File: src/rtl/cnt_down_timer.sv
// cnt_down_timer: BCD mm:ss countdown timer with preset buttons, start/pause and a timed alarm
module cnt_down_timer #(
    parameter int BUZZ_TICKS = 5
) (
    input  logic       clk,
    input  logic       CLR_n,
    input  logic       tick,
    input  logic       start_stop,
    input  logic       is_setting,
    input  logic       inc_min,
    input  logic       inc_sec,
    output logic [3:0] min_ten,
    output logic [3:0] min_one,
    output logic [3:0] sec_ten,
    output logic [3:0] sec_one,
    output logic       running,
    output logic       done,
    output logic       alarm
);
    localparam int CW = $clog2(BUZZ_TICKS + 1);

    typedef enum logic [1:0] {IDLE, RUN, PAUSE, ALARM} state_t;

    state_t          state, state_nxt;
    logic [CW-1:0]   buzz_cnt;
    logic            is_zero, is_one, can_set, can_start, dec, last_buzz;
    logic            running_d, done_d, alarm_d;

    assign is_zero   = {min_ten, min_one, sec_ten, sec_one} == 16'h0000;
    assign is_one    = {min_ten, min_one, sec_ten, sec_one} == 16'h0001;
    assign can_set   = is_setting && (state == IDLE || state == PAUSE);
    assign can_start = start_stop && !is_setting && !is_zero;
    assign dec       = state == RUN && tick && !start_stop;
    assign last_buzz = tick && buzz_cnt == CW'(BUZZ_TICKS - 1);

    // State register; status flags are registered alongside it so they change with the state
    always_ff @(posedge clk or negedge CLR_n) begin
        if (!CLR_n) begin
            state   <= IDLE;
            running <= 1'b0;
            done    <= 1'b0;
            alarm   <= 1'b0;
        end else begin
            state   <= state_nxt;
            running <= running_d;
            done    <= done_d;
            alarm   <= alarm_d;
        end
    end

    // Next state: a start_stop in RUN beats a simultaneous tick, so pause wins at 00:01 too
    always_comb begin
        state_nxt = state;
        case (state)
            IDLE:    if (can_start) state_nxt = RUN;
            RUN:     if (start_stop) state_nxt = PAUSE;
                     else if (tick && is_one) state_nxt = ALARM;
            PAUSE:   if (can_start) state_nxt = RUN;
            ALARM:   if (start_stop || last_buzz) state_nxt = IDLE;
            default: state_nxt = IDLE;
        endcase
    end

    // Output decode of the upcoming state; done fires on the tick that reaches 00:00
    always_comb begin
        running_d = state_nxt == RUN;
        alarm_d   = state_nxt == ALARM;
        done_d    = dec && is_one;
    end

    // Alarm tick counter restarts whenever ALARM is entered or left
    always_ff @(posedge clk or negedge CLR_n) begin
        if (!CLR_n)
            buzz_cnt <= '0;
        else
            buzz_cnt <= (state == ALARM && state_nxt == ALARM) ? buzz_cnt + CW'(tick) : '0;
    end

    // Digit chain: borrow-decrement while running, independent wrapping increments while setting
    always_ff @(posedge clk or negedge CLR_n) begin
        if (!CLR_n) begin
            min_ten <= 4'd0;
            min_one <= 4'd0;
            sec_ten <= 4'd0;
            sec_one <= 4'd0;
        end else if (dec) begin
            sec_one <= sec_one == 4'd0 ? 4'd9 : sec_one - 4'd1;
            if (sec_one == 4'd0)
                sec_ten <= sec_ten == 4'd0 ? 4'd5 : sec_ten - 4'd1;
            if (sec_one == 4'd0 && sec_ten == 4'd0)
                min_one <= min_one == 4'd0 ? 4'd9 : min_one - 4'd1;
            if (sec_one == 4'd0 && sec_ten == 4'd0 && min_one == 4'd0)
                min_ten <= min_ten - 4'd1;
        end else if (can_set) begin
            if (inc_sec) begin
                sec_one <= sec_one == 4'd9 ? 4'd0 : sec_one + 4'd1;
                if (sec_one == 4'd9)
                    sec_ten <= sec_ten == 4'd5 ? 4'd0 : sec_ten + 4'd1;
            end
            if (inc_min) begin
                min_one <= min_one == 4'd9 ? 4'd0 : min_one + 4'd1;
                if (min_one == 4'd9)
                    min_ten <= min_ten == 4'd9 ? 4'd0 : min_ten + 4'd1;
            end
        end
    end
endmodule

File: config.mk
export PLATFORM = ihp-sg13g2
export DESIGN_NAME = cnt_down_timer
export DESIGN_NICKNAME = d
export VERILOG_FILES = /design/src/rtl/cnt_down_timer.sv
export SDC_FILE = /design/constraint.sdc
export NUM_CORES = 1
export LEC_CHECK = 0
export BUFFER_PORTS_ARGS = -buffer_cell sg13g2_buf_4
export CORE_UTILIZATION = 37
export DETAILED_ROUTE_END_ITERATION = 16
export PLACE_DENSITY = 0.63
export SLEW_MARGIN = 20
export SYNTH_ARGS = -nofsm -noshare
export SYNTH_HDL_FRONTEND = slang
export SYNTH_SLANG_ARGS = --single-unit
File: constraint.sdc
create_clock -name clk -period 1.35 [get_ports clk]
set_input_delay 0.135 -clock clk [delete_from_list [all_inputs] [get_ports clk]]
set_output_delay 0.135 -clock clk [all_outputs]
set_load 0.02 [all_outputs]
# --- Yosys cells after proc, flatten, opt, wreduce, memory -nomap -nowiden ---
# Index checks and enable logic that the tools add are counted.
totals:
  regBits: 24
  in_bits: 7
  output_inout_bits: 19
  wordCells: 93
op_classes:
  addsub: 9
  eq_ne: 14
  mux: 30
  n_reduce_logical: 31
op_table:
  columns: ["op", "n"]
  rows:
  - ["two-way mux 4 bit", 24]
  - ["adder 4 x 1 -> 4 bit, second input constant", 4]
  - ["equality test 16 x 1 -> 1 bit, second input constant", 1]
  - ["zero test 16 bit", 1]
  - ["subtractor 4 x 1 -> 4 bit, second input constant", 4]
  - ["equality test 4 bit, second input constant", 3]
  - ["zero test 4 bit", 3]
  - ["logical AND 1 bit", 11]
  - ["nonzero test 2 bit", 5]
  - ["two-way mux 2 bit", 4]
  - ["AND reduction 4 bit", 2]
  - ["equality test 2 bit, second input constant", 3]
  - ["inequality test 2 x 1 -> 1 bit, second input constant", 3]
  - ["case mux 2 bit (3 select lines)", 1]
  - ["equality test 2 x 1 -> 1 bit, second input constant", 2]
  - ["equality test 4 x 3 -> 1 bit, second input constant", 1]
  - ["adder 3 x 1 -> 3 bit", 1]
  - ["equality test 3 bit, second input constant", 1]
  - ["zero test 1 bit", 3]
  - ["two-way mux 3 bit", 1]
  - ["AND reduction 3 bit", 1]
  - ["zero test 2 bit", 1]
  - ["logical OR 1 bit", 2]
  - ["AND reduction 2 bit", 1]
  - ["OR reduction 2 bit", 1]

# --- Longest topological paths before layout ---
# Gate-level depths: netlist (run 1).
depth:
  word_depth: 8
  mapped_depth: 6
  ltp_nobuf: 5

# --- Worst setup path after synthesis (run 1) ---
# Ideal clock, no wire load.
synth_timing:
  kind: "reg2reg"
  startpoint: "reg min_one[0]"
  endpoint: "reg min_ten[2]"
  setup_ns: 0.127
  arrival_ns: 1.037
  required_ns: 1.223
  path_slack_ns: 0.186
  path_stages_with_launch: 7
  path_buffers: 1
  synth_period_minus_slack_ns: 1.164
  path_cell_list: "dfrbpq_1 -> buf_16 -> nor4_2 -> and4_1 -> a21oi_2 -> a21oi_2 -> xor2_1"
synth_between:
  elab_chain_len: 4
  word_cells_on_any_way: 6
  cone_classes: "eq/ne (2); reduce/logical (4)"
synth_lines:
  columns: ["element", "line", "rtl"]
  rows:
  - ["from (decl)", "13", "output logic [3:0] min_one,"]
  - ["from (signal assigned)", "91", "min_one <= min_one == 4'd0 ? 4'd9 : min_one - 4'd1;"]
  - ["from (signal assigned)", "101", "min_one <= min_one == 4'd9 ? 4'd0 : min_one + 4'd1;"]
  - ["zero test 4 bit", "92", "if (sec_one == 4'd0 && sec_ten == 4'd0 && min_one == 4'd0)"]
  - ["logical AND 1 bit", "92", null]
  - ["inequality test 2 x 1 -> 1 bit (no source line)", null, null]
  - ["AND reduction 4 bit (no source line) *", null, null]
  - ["to (signal assigned)", "93", "min_ten <= min_ten - 4'd1;"]
  - ["to (signal assigned)", "103", "min_ten <= min_ten == 4'd9 ? 4'd0 : min_ten + 4'd1;"]
  - ["to (decl)", "12", "output logic [3:0] min_ten,"]
# Mark *: on every way between the ends. The rest lies on a longest branch, timed or not.
# A chain may end at the register's enable or synchronous reset.

# --- Final worst setup path (run 1) ---
layout_timing:
  startpoint: "reg sec_one[1]"
  endpoint: "reg sec_ten[2]"
layout_between:
  elab_chain_len: 3
  word_cells_on_any_way: 5
  cone_classes: "eq/ne (2); reduce/logical (3)"
layout_lines:
  columns: ["element", "line", "rtl"]
  rows:
  - ["from (decl)", "15", "output logic [3:0] sec_one,"]
  - ["from (signal assigned)", "87", "sec_one <= sec_one == 4'd0 ? 4'd9 : sec_one - 4'd1;"]
  - ["from (signal assigned)", "96", "sec_one <= sec_one == 4'd9 ? 4'd0 : sec_one + 4'd1;"]
  - ["zero test 4 bit / equality test 4 bit (equally long branches)", "88, 97", null]
  - ["inequality test 2 x 1 -> 1 bit (no source line) / nonzero test 2 bit (equally long branches)", null, null]
  - ["AND reduction 4 bit (no source line) *", null, null]
  - ["to (signal assigned)", "89", "sec_ten <= sec_ten == 4'd0 ? 4'd5 : sec_ten - 4'd1;"]
  - ["to (signal assigned)", "98", "sec_ten <= sec_ten == 4'd5 ? 4'd0 : sec_ten + 4'd1;"]
  - ["to (decl)", "14", "output logic [3:0] sec_ten,"]
# Marked as above.

==> impl_metrics.yaml, run 1 <==
route:
  viasPerCell: 6.21
  vias: 1490
  drt_iter0_markers: 89
  wirelength_mm: 5.55
  first_pass_iters: 6
  ant_nets: 0
  wire_per_inst_microns: 23.1
  post-route-drc-count: 0
floorplanning:
  die-area_sq_um: 15600
  rows: 23
  core_area_sq_um: 7760
  die_h_microns: 125
  chipWidth_microns: 125
  pin_count: 26
  nWellTaps: 0
  start_util: 0.384
logic_synthesis:
  ys_seq_elements: 24
  syn_area_per_cell_sq_um: 15.1
  synth_cells: 197
  syn_area_sq_um: 2980
  ys_types: 32
  syn_nets: 204
  synthTopCellsByCount: "24 x dfrbpq_1, 20 x o21ai_1, 15 x nand2_1"
  ys_warn_count: 1
  synth.top_cell.area_share: 0.395
  synthFlopType: "dfrbpq_1"
  synth_top_area_cell: "dfrbpq_1"
  ys_seq_area_frac: 0.395
  yosysMostFrequentCell: "dfrbpq_1"
  synth_area_leaders: "dfrbpq_1 39%, o21ai_1 6.1%, xnor2_1 3.9%"
pwr:
  p_leak_nw: 281
  power_density_nw_per_um2: 751
  power_mw: 2.59
  pwr-share-seq: 0.514
  power.switching_mw: 0.838
  swShare: 0.323
  clkPwrFrac: 0.112
  ir_drop_mv: 3.67
  p_int_mw: 1.75
  power_frac_comb: 0.374
worst_setup_path:
  r2r_setup_slack_ns: 0.12
  critPathCaptureType: "register"
  crit_required_ns: 1.42
  arrival_ns: 1.30
  path_max_fanout: 8
  critical_path_class: "reg -> reg"
  startpoint_type: "register"
placed_design:
  placed_cells: 235
  port_buffers: 25
  place.gp.congestion: 0.463
  dpl_worst_slack_ns: 0.105
  dp_hpwl_mm: 4.38
  placed_cell_area_sq_um: 3370
timing:
  tightestPinTransition_ns: 0.324
  finalSetupViolCount: 0
  hold_viol: 0
  max_freq_mhz: 812
  skew_ns: 0.00461
  fin_crit_sh: 0.912
  max_slew_margin: 0.871
  worst_slack_ns: 0.119
  min_period_ns: 1.23
  tns_ns: 0
  final_max_slew_viol_count: 0
  rsz0062_at_grt: "no"
  fanout_violations: 0
layout:
  final_cell_area_sq_um: 3450
  fin_cells: 240
  antenna_cells: 0
  nets: 249
  drive_above_1_share: 0.171
  synthToLayoutAreaGrowth_pct: 15.9
clock_tree:
  cts_tree: "done"
  h-tree-depth: 2
  cts_hold_buf: 0
  cts_root_buffer: "buf_4"
  path_clk_slew_ns: 0.05
  cts_buffers: 5
  clk_path_buf_depth: 2
  cts.sinks: 24
  insertion_delay_ns: 0.19
  cts_setup_buffers: 0
  cts-resized-gates: 0
global_route:
  grt_util_all_layers: 0.0521
  busiest_layer: "Metal2"
  grt_antenna_before_repair: 0
  grt_pass1_vias: 1509
  grt_use_metal3: 0.0772
  grt.metal2_usage: 0.139
  grt_pass1_wl_mm: 9.20
  metal4_usage: 0
  grt_max_degree: 9
  grt_remaining_overflow: 0
min_path:
  hp-class: "in -> async"
run_status:
  status: "finished clean"
job:
  cap_violations: 0
[kinds of logic after synthesis]
kind of cell              share of synthesized area
muxes                                        0.0244
xor gates and xnor gates                     0.0487
buffers and inverters                        0.0713
and+or+nand+nor                               0.325
AOI/OAI and AO/OA                             0.136
DFF                                           0.395
[path summary, 6_finish.rpt]
check                                       start                endpoint  cells past startpoint
min                                         CLR_n  min_ten[2]$_DFFE_PN0P_                      1
max in group asynchronous                   CLR_n  min_one[3]$_DFFE_PN0P_                      2
max                        sec_one[1]$_DFFE_PN0P_  sec_ten[2]$_DFFE_PN0P_                      4
min reg2reg                 buzz_cnt[2]$_DFF_PN0_   buzz_cnt[2]$_DFF_PN0_                      2
min in group clk                             tick          done$_DFF_PN0_                      3
max reg2reg                sec_one[1]$_DFFE_PN0P_  sec_ten[2]$_DFFE_PN0P_                      4
[layout by cell type, fill, tap and decap left out, types with 7 or more instances in the layout]
master    instances
buf_4            30
dfrbpq_1         24
buf_1            21
o21ai_1          20
nand2_1          15
nor3_1           12
nor2_1           11
a21oi_1          11
inv_1            10
nand3_1           9
xnor2_1           8
nor4_1            7
nand4_1           7
[final cells by class]
type | instances | area, sq um
Clock buffer | 5 | 72.6
Inverter | 10 | 54.4
Fill cell | 506 | 4310
Multi-Input combinational cell | 153 | 1600
Sequential cell | 24 | 1180
Timing Repair Buffer | 48 | 548
[worst max-delay path, stage by stage (launching register included)]
cell and delay, ns:
dfrbpq_1 0.24, nor3_1 0.29, nand4_1 0.30, nor4_1 0.19
nor4_1 0.09
[power groups by stage]
stage	Clock (mW)	Combinational [mW]	Sequential (mW)
after floorplan	0	0.627	1.41
after global placement	0	0.967	1.34
after detailed placement	0	0.972	1.34
after CTS	0.304	0.977	1.33
after global routing	0.335	1.08	1.36
final	0.291	0.969	1.33
[sequential cells by signal (all words and copies together), names as in the netlist]
| name | count |
|---|---|
| min_one | 4 |
| min_ten | 4 |
| sec_one | 4 |
| sec_ten | 4 |
| buzz_cnt | 3 |
| state | 2 |
| alarm | 1 |
| done | 1 |
| running | 1 |
[per-stage QoR]
stage / utilization / hold slack, ns
2_1_floorplan: - / 0.232
3_3_place_gp: 0.434 / 0.296
3_5_place_dp: 0.434 / 0.298
4_1_cts: 0.443 / 0.149
5_1_grt: 0.445 / 0.139
6_report: 0.445 / 0.151
[routing by layer]
| layer | routed length (microns) | vias to the layer above |
|---|---|---|
| Metal1 | - | 814 |
| Metal2 | 3190 | 655 |
| Metal3 | 2290 | 21 |
| Metal4 | 73 | 0 |
| Metal5 | 0 | - |
Power figures use the tool's default switching activity.
==> run 2: changes to the inputs <==
--- a/config.mk
+++ b/config.mk
@@ -6,9 +6,9 @@
 export NUM_CORES = 1
 export LEC_CHECK = 0
 export BUFFER_PORTS_ARGS = -buffer_cell sg13g2_buf_4
-export CORE_UTILIZATION = 37
+export CORE_UTILIZATION = 25
 export DETAILED_ROUTE_END_ITERATION = 16
-export PLACE_DENSITY = 0.63
+export PLACE_DENSITY = 0.48
 export SLEW_MARGIN = 20
 export SYNTH_ARGS = -nofsm -noshare
 export SYNTH_HDL_FRONTEND = slang
==> run 2 against run 1 <==
Against the previous run: sequential cell count unchanged; global-route usage down 1.3 points; sequential power about the same; first-iteration DRC count down 4.5%; clock skew down 0.00081 ns; final cell count up 2.9%; core utilization down 14 points; power up 0.74%; combinational power up 4%; register-to-register slack better by 0.03 ns; critical path depth up 1.
==> impl_metrics.yaml, run 2 (synthesis gave the netlist of run 1 again) <==
layout:
  antenna_cells: 0
  mostFrequentLayoutCells: "30 x buf_4, 30 x buf_1, 24 x dfrbpq_1"
  drive_above_1_share: 0.154
  nets: 256
  n_fill_cell: 784
  final_cell_area_sq_um: 3470
  synthToLayoutAreaGrowth_pct: 16.6
worst_setup_path:
  path_buf_inv: 0
  crit_start: "sec_one[1]$_DFFE_PN0P_"
  cp_slowest_stage_delay_ns: 0.28
  critPathCaptureType: "register"
  r2r_setup_slack_ns: 0.15
  arrival_ns: 1.28
  reg2reg_to: "running$_DFF_PN0_"
  critical_path_class: "reg -> reg"
  path_cells: "nor3_1 > nand4_1 > nor3_1 > nor3_1 > or2_1"
  crit_required_ns: 1.43
  path_max_fanout: 5
  startpoint_type: "register"
  cp_slowest_cell: "nor3_1"
  reg2reg_from: "sec_one[1]$_DFFE_PN0P_"
  cp_top_family: "simple AND/OR/NAND/NOR gates"
  r2r_cells: 5
  critical_path.most_common_cell: "nor3_1"
timing:
  fanout_violations: 0
  final_max_slew_viol_count: 0
  max_freq_mhz: 835
  fin_crit_sh: 0.887
  hold_slack_ns: 0.154
  max_slew_margin: 0.847
  worst_slack_ns: 0.152
  hold_viol: 0
  tightestPinTransition_ns: 0.383
  rsz0062_at_grt: "no"
  finalSetupViolCount: 0
  min_period_ns: 1.20
  skew_ns: 0.00380
pwr:
  pwr-share-seq: 0.500
  swShare: 0.324
  ir_drop_mv: 6.06
  power_frac_comb: 0.389
  power_density_nw_per_um2: 751
  p_int_mw: 1.76
  clkPwrFrac: 0.111
  p_leak_nw: 513
  power.switching_mw: 0.847
  power_mw: 2.61
clock_tree:
  cts_tree: "done"
  h-tree-depth: 2
  cts_root_buffer: "buf_4"
  cts.sinks: 24
  cts_hold_buf: 0
  cts_buffers: 5
  insertion_delay_ns: 0.19
  path_clk_slew_ns: 0.05
  clk_path_buf_depth: 2
route:
  vias: 1521
  wire_per_inst_microns: 24.0
  ant_nets: 0
  wl_metal4_microns: 89
  routed-wl-metal3_mm: 2.56
  first_pass_iters: 4
  viasPerCell: 6.16
  wl_metal2_mm: 3.28
  drt_iter0_markers: 85
  post-route-drc-count: 0
  wirelength_mm: 5.93
placed_design:
  placed_cell_area_sq_um: 3390
  port_buffers: 25
  dpl_worst_slack_ns: -0.0138
  place.gp.congestion: 0.468
  dp_hpwl_mm: 4.67
global_route:
  grt_antenna_before_repair: 0
  grt_remaining_overflow: 0
  grt_pass1_vias: 1497
  grt_max_degree: 9
  grt_pass1_wl_mm: 9.24
  grt_util_all_layers: 0.0387
job:
  cap_violations: 0
floorplanning:
  die_h_microns: 144
  die-area_sq_um: 20800
  nWellTaps: 0
  start_util: 0.259
  pin_count: 26
  rows: 28
  core_area_sq_um: 11500
  chipWidth_microns: 144
run_status:
  status: "finished clean"
min_path:
  hp-class: "in -> async"
[run 2: stage by stage]
stage | util | TNS (ns) | instances
floorplan | - | 0 | 197
detailed placement | 0.295 | -0.0138 | 240
global placement | 0.295 | -0.0178 | 240
finish | 0.303 | 0 | 247
global route | 0.303 | 0 | 247
CTS | 0.303 | 0 | 247
[run 2: worst max-delay path by stage]
stage | cells past startpoint | slack, ns | to
finish | 5 | 0.15 | running$_DFF_PN0_
global route | 6 | 0.02 | min_ten[2]$_DFFE_PN0P_
CTS | 5 | 0.14 | running$_DFF_PN0_
detailed placement | 5 | -0.01 | min_one[1]$_DFFE_PN0P_
global placement | 5 | -0.02 | min_one[1]$_DFFE_PN0P_
floorplan | 6 | 0.19 | min_ten[2]$_DFFE_PN0P_
[run 2: cell type report]
cell class / instances / area, sq um / area share
inverter: 10 / 54.4 / 0.0157
timing repair buffer: 55 / 581 / 0.167
sequential: 24 / 1180 / 0.338
multi-input combinational: 153 / 1590 / 0.458
clock buffer: 5 / 72.6 / 0.0209
[run 2: timing repair]
| item | 4_1_cts | 5_1_grt |
|---|---|---|
| gates resized for setup | 0 | 0 |
| setup buffers | 2 | 0 |
| endpoints found under the setup margin | 1 | 0 |
[run 2: power by group through the flow]
stage | sequential [mW] | combinational [mW] | clock (mW)
floorplan | 1.41 | 0.627 | 0
global placement | 1.32 | 1.02 | 0
global route | 1.33 | 1.12 | 0.327
CTS | 1.31 | 1.02 | 0.308
finish | 1.31 | 1.01 | 0.290
detailed placement | 1.32 | 1.02 | 0
[run 2: routing by layer]
layer,GRT usage,share of wire,up-vias
Metal1,-,-,825
Metal2,0.0988,0.55,681
Metal3,0.0598,0.43,15
Metal4,0.000876,0.015,0
Metal5,0,0,-
==> run 3: changes to the inputs <==
--- a/config.mk
+++ b/config.mk
@@ -6,9 +6,11 @@
 export NUM_CORES = 1
 export LEC_CHECK = 0
 export BUFFER_PORTS_ARGS = -buffer_cell sg13g2_buf_4
+export CELL_PAD_IN_SITES_DETAIL_PLACEMENT = 0
+export CELL_PAD_IN_SITES_GLOBAL_PLACEMENT = 1
 export CORE_UTILIZATION = 25
 export DETAILED_ROUTE_END_ITERATION = 16
-export PLACE_DENSITY = 0.48
+export PLACE_DENSITY = 0.56
 export SLEW_MARGIN = 20
 export SYNTH_ARGS = -nofsm -noshare
 export SYNTH_HDL_FRONTEND = slang
==> run 3 against run 2 <==
Against the previous run: clock skew about the same; hold slack worse by 0.0026 ns; critical path depth is the same; clock power barely moved; die area stayed put; final cell count is 1.2% higher; worst setup slack worse by 0.011 ns; first-iteration DRC count is 26% lower; sequential power hardly changed; global-route usage increased by 0.20 points; routed wire length down 0.54%.
==> impl_metrics.yaml, run 3 (synthesis gave the netlist of run 1 again) <==
route:
  post-route-drc-count: 0
  first_pass_iters: 4
  viasPerCell: 5.97
  wire_per_inst_microns: 23.6
  wirelength_mm: 5.90
  vias: 1492
  ant_nets: 0
  drt_iter0_markers: 63
pwr:
  power_density_nw_per_um2: 744
  pwr-share-seq: 0.503
  p_int_mw: 1.77
  clkPwrFrac: 0.112
  power.switching_mw: 0.834
  power_mw: 2.61
  swShare: 0.320
  p_leak_nw: 511
  ir_drop_mv: 6.34
  power_frac_comb: 0.385
layout:
  final_cell_area_sq_um: 3500
  layout_commonest_cell: "buf_1"
  n_fill_cell: 787
  nets: 259
  fin_cells: 250
  drive_above_1_share: 0.156
  mostFrequentLayoutCells: "32 x buf_1, 31 x buf_4, 24 x dfrbpq_1"
  synthToLayoutAreaGrowth_pct: 17.6
  antenna_cells: 0
  seq_area_sq_um: 1180
  multi_input_area_sq_um: 1590
worst_setup_path:
  critPathCaptureType: "register"
  critical_path_class: "reg -> reg"
  cp_slowest_cell: "nor3_1"
  path_cells: "nor3_1 > nand4_1 > nor3_1 > nor3_1 > or2_1"
  arrival_ns: 1.29
  cp_slowest_stage_delay_ns: 0.29
  path_max_fanout: 5
  crit_required_ns: 1.43
  critical_path.most_common_cell: "nor3_1"
  path_buf_inv: 0
  startpoint_type: "register"
  cp_top_family: "simple AND/OR/NAND/NOR gates"
timing:
  hold_viol: 0
  finalSetupViolCount: 0
  fanout_violations: 0
  hold_slack_ns: 0.152
  max_freq_mhz: 827
  skew_ns: 0.00345
  fin_crit_sh: 0.895
  max_slew_margin: 0.838
  tns_ns: 0
  tightestPinTransition_ns: 0.405
  min_period_ns: 1.21
  rsz0062_at_grt: "no"
  final_max_slew_viol_count: 0
placed_design:
  placed_cells: 242
  port_buffers: 25
  dp_hpwl_mm: 4.75
  place.gp.congestion: 0.472
  placed_cell_area_sq_um: 3410
global_route:
  grt_antenna_before_repair: 0
  grt_max_degree: 9
  grt_util_all_layers: 0.0406
  grt_pass1_vias: 1553
  grt_remaining_overflow: 0
  grt_pass1_wl_mm: 9.86
clock_tree:
  clk_path_buf_depth: 2
  path_clk_slew_ns: 0.04
  cts_hold_buf: 0
  cts_root_buffer: "buf_4"
  cts-resized-gates: 0
  cts_buffers: 5
  cts_tree: "done"
  cts.sinks: 24
  insertion_delay_ns: 0.19
  h-tree-depth: 2
min_path:
  hp-class: "in -> async"
floorplanning:
  start_util: 0.259
  nWellTaps: 0
  chipWidth_microns: 144
  pin_count: 26
  rows: 28
  die_h_microns: 144
  die-area_sq_um: 20800
  core_area_sq_um: 11500
job:
  cap_violations: 0
run_status:
  status: "finished clean"
==> run 3: path summary, 6_finish.rpt <==
check / cells after the start / start / to / slack [ns]
max: 5 / sec_one[1]$_DFFE_PN0P_ / running$_DFF_PN0_ / 0.14
min: 1 / CLR_n / buzz_cnt[2]$_DFF_PN0_ / 0.15
max reg2reg: 5 / sec_one[1]$_DFFE_PN0P_ / running$_DFF_PN0_ / 0.14
min reg2reg: 2 / buzz_cnt[2]$_DFF_PN0_ / buzz_cnt[2]$_DFF_PN0_ / 0.31
max in group asynchronous: 2 / CLR_n / sec_ten[3]$_DFFE_PN0P_ / 0.90
min in group clk: 3 / tick / buzz_cnt[0]$_DFF_PN0_ / 0.16
==> run 3: worst reg2reg max path: cells and delay by family (launching register included) <==
family / cells / stage delay [ns]
AND/OR/NAND/NOR: 5 / 0.89
flip-flops: 1 / 0.20
==> run 3: routing by layer <==
layer / GRT usage / wire length, microns / up-vias
Metal4: 0 / 93 / 0
Metal1: - / - / 829
Metal3: 0.0640 / 2570 / 23
Metal5: 0 / 0 / -
Metal2: 0.103 / 3230 / 640
==> run 3: area by class of cell <==
cell class	instances	share of cell area
Multi-Input combinational cell	153	0.454
Sequential cell	24	0.336
Timing Repair Buffer	58	0.174
Clock buffer	5	0.0207
Inverter	10	0.0155
==> run 3: what timing repair did <==
item                       4_1_cts  5_1_grt
setup endpoints to repair        0        3
setup buffers                    0        3
hold endpoints to repair         0        0
==> run 3: power groups by stage <==
stage | Combinational [mW] | Clock [mW] | Sequential [mW]
after global placement | 1.03 | 0 | 1.33
after detailed placement | 1.01 | 0 | 1.32
final | 1.00 | 0.291 | 1.31
after global routing | 1.13 | 0.332 | 1.33
after floorplan | 0.627 | 0 | 1.41
after CTS | 1.02 | 0.304 | 1.31
==> run 3: through the flow <==
| stage | worst slack [ns] | utilization |
|---|---|---|
| 3_3_place_gp | 0.170 | 0.297 |
| 3_5_place_dp | 0.109 | 0.297 |
| 2_1_floorplan | 0.186 | - |
| 4_1_cts | 0.0873 | 0.303 |
| 5_1_grt | 0.0655 | 0.305 |
| 6_report | 0.141 | 0.305 |
